==> src/rtl/qeciphy_pkg.sv <==
`default_nettype none
// ============================================================================
// Module      : qeciphy_pkg
// Description : Shared QECIPHY constants and types. Defines the RX training
//               word layout, which the TX framer also uses. Also defines the
//               RX lock monitor state encoding and a training-word matcher.
// Revision    : 1.0 - initial release
// ============================================================================
package qeciphy_pkg;

    // Training word layout: [63:8] magic, [7:1] zero pad, [0] sender ready.
    localparam logic [55:0] c_TRAIN_MAGIC   = 56'hA5C3_5A3C_96E1_0F;
    localparam int          c_MAGIC_MSB     = 63;
    localparam int          c_MAGIC_LSB     = 8;
    localparam int          c_PAD_MSB       = 7;
    localparam int          c_PAD_LSB       = 1;
    localparam int          c_RDY_FLAG_BIT  = 0;

    typedef enum logic [2:0] {
        RX_DISABLED     = 3'd0,
        RX_HUNT         = 3'd1,
        RX_LOCKED       = 3'd2,
        RX_REMOTE_READY = 3'd3,
        RX_FAULT        = 3'd4
    } rx_lock_state_t;

    // True when the word carries the training magic and a clean pad field.
    // The ready flag is deliberately ignored here.
    function automatic logic is_train_word(input logic [63:0] word);
        return (word[c_MAGIC_MSB:c_MAGIC_LSB] == c_TRAIN_MAGIC) &&
               (word[c_PAD_MSB:c_PAD_LSB] == '0);
    endfunction

endpackage
`default_nettype wire

==> src/rtl/qeciphy_rx_lock_monitor.sv <==
`default_nettype none
// ============================================================================
// Module      : qeciphy_rx_lock_monitor
// Description : RX link-training monitor. It hunts for consecutive training
//               words and asserts local lock. It then waits for the remote
//               ready flag and asserts remote ready. It raises a sticky fatal
//               fault on training timeout or on repeated corrupt words.
// Ports       : clk_i, rst_i (sync, active-high)
//               rx_enable_i          - RX enable from controller
//               rx_tdata_i/tvalid_i  - aligned 64-bit RX word stream
//               rx_ready_o           - local RX lock
//               remote_rx_ready_o    - remote side reports RX locked
//               fault_fatal_o        - sticky fatal fault
//               state_o              - FSM state encoding
// Revision    : 1.0 - initial release
// ============================================================================
module qeciphy_rx_lock_monitor
    import qeciphy_pkg::*;
#(
    parameter int LOCK_COUNT     = 8,
    parameter int REMOTE_COUNT   = 4,
    parameter int MAX_ERRORS     = 3,
    parameter int TIMEOUT_CYCLES = 65536
) (
    input  logic        clk_i,
    input  logic        rst_i,
    input  logic        rx_enable_i,
    input  logic [63:0] rx_tdata_i,
    input  logic        rx_tvalid_i,
    output logic        rx_ready_o,
    output logic        remote_rx_ready_o,
    output logic        fault_fatal_o,
    output logic [2:0]  state_o
);

    localparam int c_LOCK_W = $clog2(LOCK_COUNT + 1);
    localparam int c_REM_W  = $clog2(REMOTE_COUNT + 1);
    localparam int c_ERR_W  = $clog2(MAX_ERRORS + 1);
    localparam int c_TMO_W  = $clog2(TIMEOUT_CYCLES + 1);

    // Counter values that, combined with one more event, complete a goal.
    localparam logic [c_LOCK_W-1:0] c_LOCK_LAST = c_LOCK_W'(LOCK_COUNT - 1);
    localparam logic [c_REM_W-1:0]  c_REM_LAST  = c_REM_W'(REMOTE_COUNT - 1);
    localparam logic [c_ERR_W-1:0]  c_ERR_LAST  = c_ERR_W'(MAX_ERRORS - 1);
    localparam logic [c_TMO_W-1:0]  c_TMO_LAST  = c_TMO_W'(TIMEOUT_CYCLES - 1);

    rx_lock_state_t      r_state;
    logic [c_LOCK_W-1:0] r_lock_cnt;
    logic [c_REM_W-1:0]  r_rem_cnt;
    logic [c_ERR_W-1:0]  r_err_cnt;
    logic [c_TMO_W-1:0]  r_tmo_cnt;

    logic w_match;
    logic w_good;
    logic w_bad;
    logic w_flag;
    logic w_tmo_expired;

    assign w_match       = is_train_word(rx_tdata_i);
    assign w_good        = rx_tvalid_i &&  w_match;
    assign w_bad         = rx_tvalid_i && !w_match;
    assign w_flag        = rx_tdata_i[c_RDY_FLAG_BIT];
    assign w_tmo_expired = (r_tmo_cnt == c_TMO_LAST);

    always_ff @(posedge clk_i) begin
        if (rst_i) begin
            r_state    <= RX_DISABLED;
            r_lock_cnt <= '0;
            r_rem_cnt  <= '0;
            r_err_cnt  <= '0;
            r_tmo_cnt  <= '0;
        end else if (r_state == RX_FAULT) begin
            // Sticky until reset, regardless of enable.
            r_state <= RX_FAULT;
        end else if (!rx_enable_i) begin
            r_state    <= RX_DISABLED;
            r_lock_cnt <= '0;
            r_rem_cnt  <= '0;
            r_err_cnt  <= '0;
            r_tmo_cnt  <= '0;
        end else begin
            case (r_state)
                RX_DISABLED: begin
                    r_state    <= RX_HUNT;
                    r_tmo_cnt  <= '0;
                    r_lock_cnt <= '0;
                end
                RX_HUNT: begin
                    if (!w_tmo_expired) r_tmo_cnt <= r_tmo_cnt + 1'b1;
                    if (w_good) begin
                        if (r_lock_cnt != c_LOCK_W'(LOCK_COUNT))
                            r_lock_cnt <= r_lock_cnt + 1'b1;
                    end else if (w_bad) begin
                        r_lock_cnt <= '0;
                    end
                    // A lock-completing word wins over an expiring timeout.
                    if (w_good && (r_lock_cnt == c_LOCK_LAST))
                        r_state <= RX_LOCKED;
                    else if (w_tmo_expired)
                        r_state <= RX_FAULT;
                end
                RX_LOCKED: begin
                    if (!w_tmo_expired) r_tmo_cnt <= r_tmo_cnt + 1'b1;
                    if (w_good) begin
                        r_err_cnt <= '0;
                        if (w_flag) begin
                            if (r_rem_cnt != c_REM_W'(REMOTE_COUNT))
                                r_rem_cnt <= r_rem_cnt + 1'b1;
                        end else begin
                            r_rem_cnt <= '0;
                        end
                    end else if (w_bad) begin
                        r_rem_cnt <= '0;
                        if (r_err_cnt != c_ERR_W'(MAX_ERRORS))
                            r_err_cnt <= r_err_cnt + 1'b1;
                    end
                    if (w_good && w_flag && (r_rem_cnt == c_REM_LAST))
                        r_state <= RX_REMOTE_READY;
                    else if (w_bad && (r_err_cnt == c_ERR_LAST))
                        r_state <= RX_FAULT;
                    else if (w_tmo_expired)
                        r_state <= RX_FAULT;
                end
                RX_REMOTE_READY: begin
                    // Remote may now send user data; stop checking words.
                    r_state <= RX_REMOTE_READY;
                end
                default: begin
                    r_state <= RX_DISABLED;
                end
            endcase
        end
    end

    assign rx_ready_o        = (r_state == RX_LOCKED) || (r_state == RX_REMOTE_READY);
    assign remote_rx_ready_o = (r_state == RX_REMOTE_READY);
    assign fault_fatal_o     = (r_state == RX_FAULT);
    assign state_o           = r_state;

endmodule
`default_nettype wire

==> config.mk <==
export PLATFORM = asap7
export DESIGN_NAME = qeciphy_rx_lock_monitor
export DESIGN_NICKNAME = d
export VERILOG_FILES = /design/src/rtl/qeciphy_pkg.sv /design/src/rtl/qeciphy_rx_lock_monitor.sv
export SDC_FILE = /design/constraint.sdc
export NUM_CORES = 1
export LEC_CHECK = 0
export ABC_AREA = 1
export BUFFER_PORTS_ARGS = -buffer_cell BUFx2_ASAP7_75t_R
export CAP_MARGIN = 25
export CORE_ASPECT_RATIO = 1.25
export CORE_UTILIZATION = 51
export CORNER = WC
export DETAILED_ROUTE_END_ITERATION = 10
export PLACE_DENSITY = 0.79
export SKIP_LAST_GASP = 1
export SLEW_MARGIN = 10
export SYNTH_ARGS = -nofsm -noshare
export SYNTH_HDL_FRONTEND = slang
export SYNTH_SLANG_ARGS = --single-unit
==> constraint.sdc <==
# times in ps, capacitances in fF
create_clock -name clk_i -period 461 [get_ports clk_i]
set_input_delay 92.2 -clock clk_i [delete_from_list [all_inputs] [get_ports clk_i]]
set_output_delay 92.2 -clock clk_i [all_outputs]
set_load 10 [all_outputs]
==> results of run 1 <==
## Yosys cell counts
cell type	count
AND4x1	7
OAI21x1	14
AO31x2	1
AO21x1	11
OR4x1	1
BUFx2	6
AND2x2	30
NAND3x1	16
NOR3x1	3
AOI21x1	22
BUFx6f	2
NAND2x2	2
INVx1	43
NOR2x1	96
OR3x1	5
OA21x2	12
NAND3x2	1
XOR2x2	9
INVx2	2
DFFHQNx1	29
NAND2x1	84
AND3x1	23
NOR2x2	3
AOI22x1	1
OR2x2	2
## sequential cells by signal (all words and copies together) (netlist names)
register,count
r_tmo_cnt,17
r_lock_cnt,4
r_rem_cnt,3
state_o,3
r_err_cnt,2
## layout make-up
type                    count  share of cell area [%]
multi-input cells         343                    61.7
flip-flops and latches     29                    15.3
inverters                  45                    3.74
repair buffers            105                    14.2
clock buffers               8                    1.05
well taps                  76                    4.00
## cells by family after synthesis
family                    share of synthesized area, %
and+or+nand+nor                                   57.2
AOI/OAI and AO/OA                                 14.9
buffers and inverters                             6.02
DFF                                               18.7
xor gates and xnor gates                          3.19
## what timing repair did
| action | CTS | global route |
|---|---|---|
| setup endpoints to repair | 7 | 16 |
| setup buffers | 3 | 2 |
| pin swaps | 0 | 1 |
| cloned | 0 | 1 |
| gates resized for setup | 0 | 3 |
## worst max-delay path, cell delays in order (launching register included)
cell,delay [ps]
DFFHQNx1,95
BUFx2,46
AND3x1,45
BUFx2,40
BUFx3,50
## placed cells by master (no fill, tap or decap), drive strengths merged
cell,netlist,routed
AND3,23,23
NAND2,86,86
DFFHQN,29,29
AO21,11,11
OR3,5,5
NAND3,17,17
BUF,8,113
AND4,7,7
NOR3,3,3
AO31,1,1
OR2,2,2
OR4,1,1
AND2,30,30
OAI21,14,14
XOR2,9,9
AOI22,1,1
INV,45,45
OA21,12,12
NOR2,99,99
AOI21,22,22
## routing by layer
metal,global-route usage (%),vias up,part of all wire [%]
M7,0,-,0
M6,0,0,0
M5,2.46,2,2.8
M4,4.58,25,12
M3,18.7,183,51
M2,15.8,1833,34
M1,-,1555,-
## metrics by stage
step | setup slack, ps | hold slack, ps | total power, mW
detailed placement | 2.39 | 108 | 0.0965
global route | -0.753 | 61.8 | 0.132
CTS | 0.428 | 63.2 | 0.128
finish | 14.7 | 64.4 | 0.127
global placement | 7.45 | 104 | 0.0960
floorplan | -58.0 | 98.4 | 0.0818
## worst max path at each step
stage | slack [ps] | cells past startpoint | endpoint | from
CTS | 0.4 | 12 | r_tmo_cnt[14]$_SDFFE_PP0P_ | r_tmo_cnt[4]$_SDFFE_PP0P_
detailed placement | 2 | 13 | r_lock_cnt[3]$_SDFFE_PP0P_ | rx_tdata_i[60]
finish | 15 | 4 | fault_fatal_o | state_o[1]$_SDFF_PP0_
floorplan | -58 | 11 | r_tmo_cnt[11]$_SDFFE_PP0P_ | r_tmo_cnt[0]$_SDFFE_PP0P_
global route | -0.8 | 11 | r_tmo_cnt[8]$_SDFFE_PP0P_ | r_tmo_cnt[4]$_SDFFE_PP0P_
global placement | 7 | 12 | r_tmo_cnt[14]$_SDFFE_PP0P_ | r_tmo_cnt[3]$_SDFFE_PP0P_
## power by group through the flow
stage	sequential [mW]	combinational, mW	clock, mW
finish	0.0605	0.0335	0.0334
global route	0.0606	0.0352	0.0359
CTS	0.0605	0.0336	0.0339
detailed placement	0.0630	0.0335	0
global placement	0.0630	0.0330	0
floorplan	0.0630	0.0188	0
==> flow_metrics.env, run 1 <==
export IMPL_synth_warnings=1
export IMPL_outcome="completed"
export IMPL_viasPerCell=5.94
export IMPL_critPathArrivalTime_ps=354
export IMPL_synthesis_nets=493
export IMPL_syn_area_sq_um=45.3
export IMPL_antenna_cells=0
export IMPL_fmax_ghz=2.24
export IMPL_dr_pass1_iters=4
export IMPL_port_buffers=73
export IMPL_start_util_pct=52.7
export IMPL_yosysSeqAreaShare_pct=18.7
export IMPL_intPower_mw=0.0869
export IMPL_worstSetupPathType="flip-flop to output pin"
export IMPL_tightest_slew_ps=111
export IMPL_cts_buffer_depth=2
export IMPL_grt_pass1_vias=3645
export IMPL_hold_path_depth=2
export IMPL_crit_fanout=5
export IMPL_m2Wirelength_um=290
export IMPL_gp_congestion=0.545
export IMPL_core_sq_um=85.9
export IMPL_multi_input_area_sq_um=34.2
export IMPL_dieArea_sq_um=131
export IMPL_p_sw_share_pct=31.3
export IMPL_rr_worst_depth=12
export IMPL_cts_sink_count=29
export IMPL_cts_buffers=5
export IMPL_ys_types=25
export IMPL_die_h_um=12.5
export IMPL_p_seq_share_pct=47.5
export IMPL_grt_max_degree=26
export IMPL_switching_power_mw=0.0398
export IMPL_hpwl_um=734
export IMPL_min_period_ps=446
export IMPL_row_count=38
export IMPL_nets=597
export IMPL_syn_to_final_growth_pct=22.4
export IMPL_synth_area_leaders="DFFHQNx1 (19%), NOR2x1 (19%), NAND2x1 (16%)"
export IMPL_drcViolationCount=0
export IMPL_avgRoutedWirePerCell_um=1.41
export IMPL_synth_top_cell_by_area="DFFHQNx1"
export IMPL_insertion_delay_ps=77
export IMPL_first_iter_violations=62
export IMPL_rr_endpoint="r_tmo_cnt[14]$_SDFFE_PP0P_"
export IMPL_hold_start="rst_i"
export IMPL_rrSetupSlack_ps=15
export IMPL_fin_worst_skew_ps=6.36
export IMPL_postPlaceCellArea_sq_um=54.3
export IMPL_ys_ff_latch=29
export IMPL_drv_cap=0
export IMPL_netlist_instances=425
export IMPL_vias=3598
export IMPL_power_density_nw_per_um2=2300
export IMPL_seqCellArea_sq_um=8.46
export IMPL_syn_avg_cell_area_sq_um=0.107
export IMPL_drive_above_1_share_pct=34.0
export IMPL_report_final_hold_viol_count=0
export IMPL_die_width_um=10.4
export IMPL_slew_viol_final=0
export IMPL_maxSlewHeadroom_pct=65.2
export IMPL_clk_pin_slew_ps=43
export IMPL_antenna_left=0
export IMPL_worstSetupEndpointType="output pin"
export IMPL_finalWirelength_um=857
export IMPL_m4WireLength_um=99
export IMPL_grt_pass1_wl_um=1480
export IMPL_rsz0062_at_grt="yes"
export IMPL_track_usage_pct=8.57
export IMPL_cts_hold_buf=0
export IMPL_hp_class="input pin to flip-flop"
export IMPL_io_pins=74
export IMPL_comb_power_share_pct=26.3
export IMPL_startpoint_type="flip-flop"
export IMPL_clkPwrFrac_pct=26.2
export IMPL_clockRootBuffer="BUFx2"
export IMPL_setup_viol=0
export IMPL_wl_m3_um=441
export IMPL_worst_ep_required_time_ps=369
export IMPL_design_area_sq_um=55.4
export IMPL_htreeDepth=2
export IMPL_cts_tree="done"
export IMPL_overflow=0
export IMPL_synth_top_cell_area_share_pct=18.7
export IMPL_fillers=486
export IMPL_power_static_leakage_nw=647
export IMPL_fin_setup_tns_ps=0
export IMPL_r2r_start="r_tmo_cnt[4]$_SDFFE_PP0P_"
export IMPL_ir_drop_v=0.000806
export IMPL_fin_cells=606
export IMPL_min_to="r_tmo_cnt[13]$_SDFFE_PP0P_"
export IMPL_min_period_over_period_pct=96.8
export IMPL_dp_cells=592
export IMPL_final_core_util_pct=64.5
Note: power is estimated with default switching activity, not from simulation.
==> run 2, diff against run 1 <==
--- a/config.mk
+++ b/config.mk
@@ -9,10 +9,10 @@
 export BUFFER_PORTS_ARGS = -buffer_cell BUFx2_ASAP7_75t_R
 export CAP_MARGIN = 25
 export CORE_ASPECT_RATIO = 1.25
-export CORE_UTILIZATION = 51
+export CORE_UTILIZATION = 57
 export CORNER = WC
 export DETAILED_ROUTE_END_ITERATION = 10
-export PLACE_DENSITY = 0.79
+export PLACE_DENSITY = 0.83
 export SKIP_LAST_GASP = 1
 export SLEW_MARGIN = 10
 export SYNTH_ARGS = -nofsm -noshare
==> constraint.sdc (replaced) <==
# times in ps, capacitances in fF
create_clock -name clk_i -period 425 [get_ports clk_i]
set_input_delay 85 -clock clk_i [delete_from_list [all_inputs] [get_ports clk_i]]
set_output_delay 85 -clock clk_i [all_outputs]
set_load 10 [all_outputs]
==> run 2 against run 1 <==
The flow now finishes with violations (setup timing). Critical path depth rose by 8. Sequential cell count stayed put. Wire length up 8.2%. Die area down 8.7%. Clock power is 9.6% higher. Via count rose by 9.3%. Clock-buffer cell count stayed put. Clock skew rose by 0.57 ps. Sequential share of layout area shrank 1.5 points. Combinational power up 31%. Core utilization up 15 points. Critical path type is now flip-flop to flip-flop.
==> flow_metrics.env, run 2 (same netlist as run 1, synthesis figures left out) <==
export IMPL_cts_buffers=5
export IMPL_worst_ep_required_time_ps=481
export IMPL_track_usage_pct=10.3
export IMPL_largest_register="r_tmo_cnt"
export IMPL_die_width_um=9.97
export IMPL_startpoint_type="flip-flop"
export IMPL_report_final_hold_viol_count=0
export IMPL_gp_congestion=0.566
export IMPL_clk_pin_slew_ps=43
export IMPL_viasPerCell=5.77
export IMPL_power_static_leakage_nw=759
export IMPL_insertion_delay_ps=77
export IMPL_postPlaceCellArea_sq_um=59.8
export IMPL_row_count=36
export IMPL_hp_class="input pin to flip-flop"
export IMPL_worstSetupEndpointType="flip-flop"
export IMPL_min_period_over_period_pct=105
export IMPL_cts_tree="done"
export IMPL_top_regs="r_tmo_cnt (17), r_lock_cnt (4)"
export IMPL_fmax_ghz=2.24
export IMPL_maxSlewHeadroom_pct=66.1
export IMPL_design_area_sq_um=61.5
export IMPL_outcome="complete, but fails checks"
export IMPL_drive_above_1_share_pct=43.3
export IMPL_first_iter_violations=57
export IMPL_cts_sink_count=29
export IMPL_drv_cap=0
export IMPL_failed_checks="setup timing"
export IMPL_crit_fanout=9
export IMPL_critPathCapture="r_tmo_cnt[0]$_SDFFE_PP0P_"
export IMPL_final_common_cell="BUFx2"
export IMPL_final_cell_mix="BUFx2 (179), NOR2x1 (96), NAND2x1 (82)"
export IMPL_grt_pass1_wl_um=1640
export IMPL_ir_drop_v=0.000859
export IMPL_start_util_pct=58.7
export IMPL_critPathLaunch="r_tmo_cnt[1]$_SDFFE_PP0P_"
export IMPL_fin_worst_skew_ps=6.93
export IMPL_min_period_ps=447
export IMPL_hpwl_um=796
export IMPL_port_buffers=73
export IMPL_r2r_start="r_tmo_cnt[1]$_SDFFE_PP0P_"
export IMPL_core_sq_um=77.2
export IMPL_rrSetupSlack_ps=-22
export IMPL_drcViolationCount=0
export IMPL_power_density_nw_per_um2=2380
export IMPL_nets=677
export IMPL_die_h_um=12.0
export IMPL_grt_pass1_vias=4151
export IMPL_fin_setup_tns_ps=-279
export IMPL_grt_max_degree=15
export IMPL_largest_reg_flops=17
export IMPL_cts_buffer_depth=2
export IMPL_htreeDepth=2
export IMPL_antenna_left=0
export IMPL_wl_m3_um=491
export IMPL_io_pins=74
export IMPL_m4WireLength_um=97
export IMPL_antenna_cells=0
export IMPL_rr_endpoint="r_tmo_cnt[0]$_SDFFE_PP0P_"
export IMPL_syn_to_final_growth_pct=35.9
export IMPL_m2Wirelength_um=304
export IMPL_critPathArrivalTime_ps=503
export IMPL_overflow=0
export IMPL_vias=3934
export IMPL_setup_slack_ps=-21.7
export IMPL_tightest_slew_ps=108
export IMPL_finalWirelength_um=927
export IMPL_dr_pass1_iters=3
export IMPL_setup_viol=15
export IMPL_rr_worst_depth=12
export IMPL_avgRoutedWirePerCell_um=1.36
export IMPL_clockRootBuffer="BUFx2"
export IMPL_slew_viol_final=0
export IMPL_worstSetupPathType="flip-flop to flip-flop"
export IMPL_dieArea_sq_um=119
export IMPL_rsz0062_at_grt="yes"
run 2: cell types whose count changed in the layout (fill, tap and decap cells not counted), moves of 2 or more:
cell,change
BUFx6f,+5
INVx1,-2
INVx2,+2
BUFx2,+72
BUFx3,+5
run 2: routing by layer:
| metal | track usage [%] | part of all wire [%] | up-vias |
|---|---|---|---|
| M7 | 0 | 0 | - |
| M5 | 2.89 | 3.6 | 0 |
| M4 | 4.49 | 10 | 33 |
| M6 | 0 | 0 | 0 |
| M2 | 18.7 | 33 | 2006 |
| M1 | - | - | 1715 |
| M3 | 23.6 | 53 | 180 |
run 2: timing repair:
item,4_1_cts,5_1_grt
endpoints found under the setup margin,16,23
hold buffers,0,0
resized for setup,0,12
pin swaps,0,3
setup buffers,5,6
cloned,0,0
run 2: power by group:
part / internal, mW / switching, mW
combinational: 0.0209 / 0.0223
clock: 0.0147 / 0.0219
sequential: 0.0644 / 0.00117
total: 0.100 / 0.0454
run 2: how the worst min path moves through the flow:
stage | startpoint | to | depth (start not counted)
after floorplan | r_tmo_cnt[0]$_SDFFE_PP0P_ | r_tmo_cnt[0]$_SDFFE_PP0P_ | 1
after global placement | r_tmo_cnt[16]$_SDFFE_PP0P_ | r_tmo_cnt[16]$_SDFFE_PP0P_ | 2
after detailed placement | r_tmo_cnt[16]$_SDFFE_PP0P_ | r_tmo_cnt[16]$_SDFFE_PP0P_ | 2
after CTS | rst_i | r_rem_cnt[0]$_SDFFE_PP0P_ | 4
after global routing | rst_i | r_rem_cnt[0]$_SDFFE_PP0P_ | 4
final | rst_i | r_rem_cnt[0]$_SDFFE_PP0P_ | 4
run 2: worst max-delay path, cell delays in order, from the launching register on:
cell and delay (ps):
DFFHQNx1 101, NOR2x2 32, NAND2x2 25, NOR2x2 24, NAND3x2 29, NOR2x2 26, NAND2x2 20, INVx2 16
AOI22x1 41, BUFx6f 46, BUFx2 34, NAND2x2 13, AOI21x1 18
run 2: layout make-up:
cell class	instances	area (sq um)
clock buffers	8	0.583
fillers	385	15.6
inverters	45	2.10
multi-input cells	343	34.3
flip-flops and latches	29	8.46
well taps	72	2.10
repair buffers	185	14.0
run 2: stage by stage:
step	util, %	std cells	power, mW	setup slack [ps]	hold slack (ps)
after floorplan	-	425	0.0888	-94.0	98.4
after global placement	77.5	663	0.111	-10.4	104
after detailed placement	77.5	663	0.112	-16.2	104
after CTS	78.8	676	0.147	-23.4	60.7
after global routing	79.7	682	0.151	-40.4	60.9
final	79.7	682	0.146	-21.7	61.5
==> run 3, diff against run 2 <==
--- a/config.mk
+++ b/config.mk
@@ -13,6 +13,7 @@
 export CORNER = WC
 export DETAILED_ROUTE_END_ITERATION = 10
 export PLACE_DENSITY = 0.83
+export RECOVER_POWER = 100
 export SKIP_LAST_GASP = 1
 export SLEW_MARGIN = 10
 export SYNTH_ARGS = -nofsm -noshare
==> run 3 against run 2 <==
The run still ends with setup timing unresolved. Combinational power barely moved. Sequential share of layout area is essentially flat. Sequential power about the same. Global-route usage did not move. First-iteration DRC count fell by 1.8%. Clock-buffer cell count unchanged. Highest routed layer unchanged.
==> flow_metrics.env, run 3 (same netlist as run 1, synthesis figures left out) <==
export IMPL_crit_fanout=9
export IMPL_setup_viol=15
export IMPL_design_area_sq_um=61.5
export IMPL_p_sw_share_pct=31.1
export IMPL_drv_cap=0
export IMPL_hpwl_um=796
export IMPL_grt_pass1_vias=4151
export IMPL_dp_cells=663
export IMPL_hp_class="input pin to flip-flop"
export IMPL_io_pins=74
export IMPL_hold_start="rst_i"
export IMPL_top_regs="r_tmo_cnt (17), r_lock_cnt (4)"
export IMPL_cts_hold_buf=0
export IMPL_critPathArrivalTime_ps=503
export IMPL_min_period_over_period_pct=105
export IMPL_place_ws_ps=-16.2
export IMPL_setup_slack_ps=-21.7
export IMPL_rr_endpoint="r_tmo_cnt[0]$_SDFFE_PP0P_"
export IMPL_worstSetupPathType="flip-flop to flip-flop"
export IMPL_grt_max_degree=15
export IMPL_final_cell_mix="BUFx2 (180), NOR2x1 (96), NAND2x1 (82)"
export IMPL_postPlaceCellArea_sq_um=59.8
export IMPL_dieArea_sq_um=119
export IMPL_first_iter_violations=56
export IMPL_cts_sink_count=29
export IMPL_avgRoutedWirePerCell_um=1.36
export IMPL_vias=3937
export IMPL_outcome="complete, but fails checks"
export IMPL_intPower_mw=0.100
export IMPL_failed_checks="setup timing"
export IMPL_rr_worst_depth=12
export IMPL_nets=677
export IMPL_insertion_delay_ps=77
export IMPL_min_period_ps=447
export IMPL_power_static_leakage_nw=759
export IMPL_largest_reg_flops=17
export IMPL_drive_above_1_share_pct=43.3
export IMPL_rsz0062_at_grt="yes"
export IMPL_final_common_cell="BUFx2"
export IMPL_drcViolationCount=0
export IMPL_p_seq_share_pct=44.9
export IMPL_switching_power_mw=0.0454
export IMPL_row_count=36
export IMPL_comb_power_share_pct=30.0
export IMPL_min_to="r_rem_cnt[0]$_SDFFE_PP0P_"
export IMPL_clkPwrFrac_pct=25.0
export IMPL_finalWirelength_um=926
export IMPL_track_usage_pct=10.3
export IMPL_overflow=0
export IMPL_slew_viol_final=0
export IMPL_die_width_um=9.97
export IMPL_largest_register="r_tmo_cnt"
export IMPL_ir_drop_v=0.000860
export IMPL_hold_path_depth=4
export IMPL_worst_ep_required_time_ps=481
export IMPL_fin_cells=682
export IMPL_rrSetupSlack_ps=-22
export IMPL_cts_buffer_depth=2
export IMPL_clk_pin_slew_ps=43
export IMPL_worstSetupEndpointType="flip-flop"
export IMPL_dr_pass1_iters=3
export IMPL_antenna_left=0
export IMPL_r2r_start="r_tmo_cnt[1]$_SDFFE_PP0P_"
export IMPL_fmax_ghz=2.24
export IMPL_port_buffers=73
export IMPL_cts_tree="done"
export IMPL_syn_to_final_growth_pct=35.8
export IMPL_report_final_hold_viol_count=0
export IMPL_power_density_nw_per_um2=2380
export IMPL_startpoint_type="flip-flop"
export IMPL_clockRootBuffer="BUFx2"
export IMPL_antenna_cells=0
export IMPL_maxSlewHeadroom_pct=66.5
export IMPL_die_h_um=12.0
export IMPL_htreeDepth=2
export IMPL_gp_congestion=0.566
export IMPL_start_util_pct=58.7
export IMPL_cts_buffers=5
export IMPL_fin_worst_skew_ps=6.89
export IMPL_core_sq_um=77.2
export IMPL_tightest_slew_ps=107
export IMPL_viasPerCell=5.77
export IMPL_grt_pass1_wl_um=1640
==> run 3: per-layer routing <==
layer  GRT usage, %  up-vias  wire length [um]  share of wire, %
M7                0        -                 0                 0
M5             2.89        0                33               3.6
M4             4.49       33                97                10
M3             23.6      181               490                53
M1                -     1715                 -                 -
M2             18.7     2008               303                33
M6                0        0                 0                 0
==> run 3: worst max-delay path by stage <==
stage | endpoint | cells after the start | start | slack [ps]
floorplan | r_tmo_cnt[11]$_SDFFE_PP0P_ | 11 | r_tmo_cnt[0]$_SDFFE_PP0P_ | -94
global placement | r_tmo_cnt[3]$_SDFFE_PP0P_ | 11 | r_tmo_cnt[1]$_SDFFE_PP0P_ | -10
detailed placement | r_lock_cnt[0]$_SDFFE_PP0P_ | 14 | rx_tdata_i[6] | -16
CTS | r_tmo_cnt[2]$_SDFFE_PP0P_ | 12 | r_tmo_cnt[1]$_SDFFE_PP0P_ | -23
global route | r_tmo_cnt[8]$_SDFFE_PP0P_ | 12 | r_tmo_cnt[0]$_SDFFE_PP0P_ | -40
finish | r_tmo_cnt[0]$_SDFFE_PP0P_ | 12 | r_tmo_cnt[1]$_SDFFE_PP0P_ | -22
==> run 3: area by class of cell <==
type | instances | area, sq um
Multi-Input combinational cell | 343 | 34.3
Fill cell | 386 | 15.7
Timing Repair Buffer | 185 | 14.0
Sequential cell | 29 | 8.46
Inverter | 45 | 2.10
Tap cell | 72 | 2.10
Clock buffer | 8 | 0.583
==> run 3: power groups by stage <==
| stage | Clock (mW) | Combinational, mW | Sequential, mW |
|---|---|---|---|
| floorplan | 0 | 0.0204 | 0.0683 |
| global placement | 0 | 0.0429 | 0.0683 |
| detailed placement | 0 | 0.0438 | 0.0683 |
| CTS | 0.0371 | 0.0439 | 0.0657 |
| global route | 0.0387 | 0.0461 | 0.0657 |
| finish | 0.0366 | 0.0439 | 0.0657 |
==> run 3: metrics by stage <==
stage | utilization, % | TNS, ps | hold WS [ps] | total power [mW]
2_1_floorplan | - | -1317 | 98.4 | 0.0888
5_1_grt | 79.7 | -539 | 60.9 | 0.151
3_5_place_dp | 77.5 | -223 | 104 | 0.112
4_1_cts | 78.8 | -282 | 60.7 | 0.147
6_report | 79.7 | -279 | 61.5 | 0.146
3_3_place_gp | 77.5 | -128 | 104 | 0.111
==> run 3: critical path: stages, from the launching register on <==
cell      delay [ps]
DFFHQNx1         101
NOR2x2            32
NAND2x2           25
NOR2x2            24
NAND3x2           29
NOR2x2            26
NAND2x2           20
INVx2             16
AOI22x1           41
BUFx6f            46
BUFx2             34
NAND2x2           13
AOI21x1           18
==> run 3: what timing repair did <==
action,CTS,global route
endpoints found under the setup margin,16,23
resized for setup,0,12
setup buffers,5,6
pin swaps,0,3
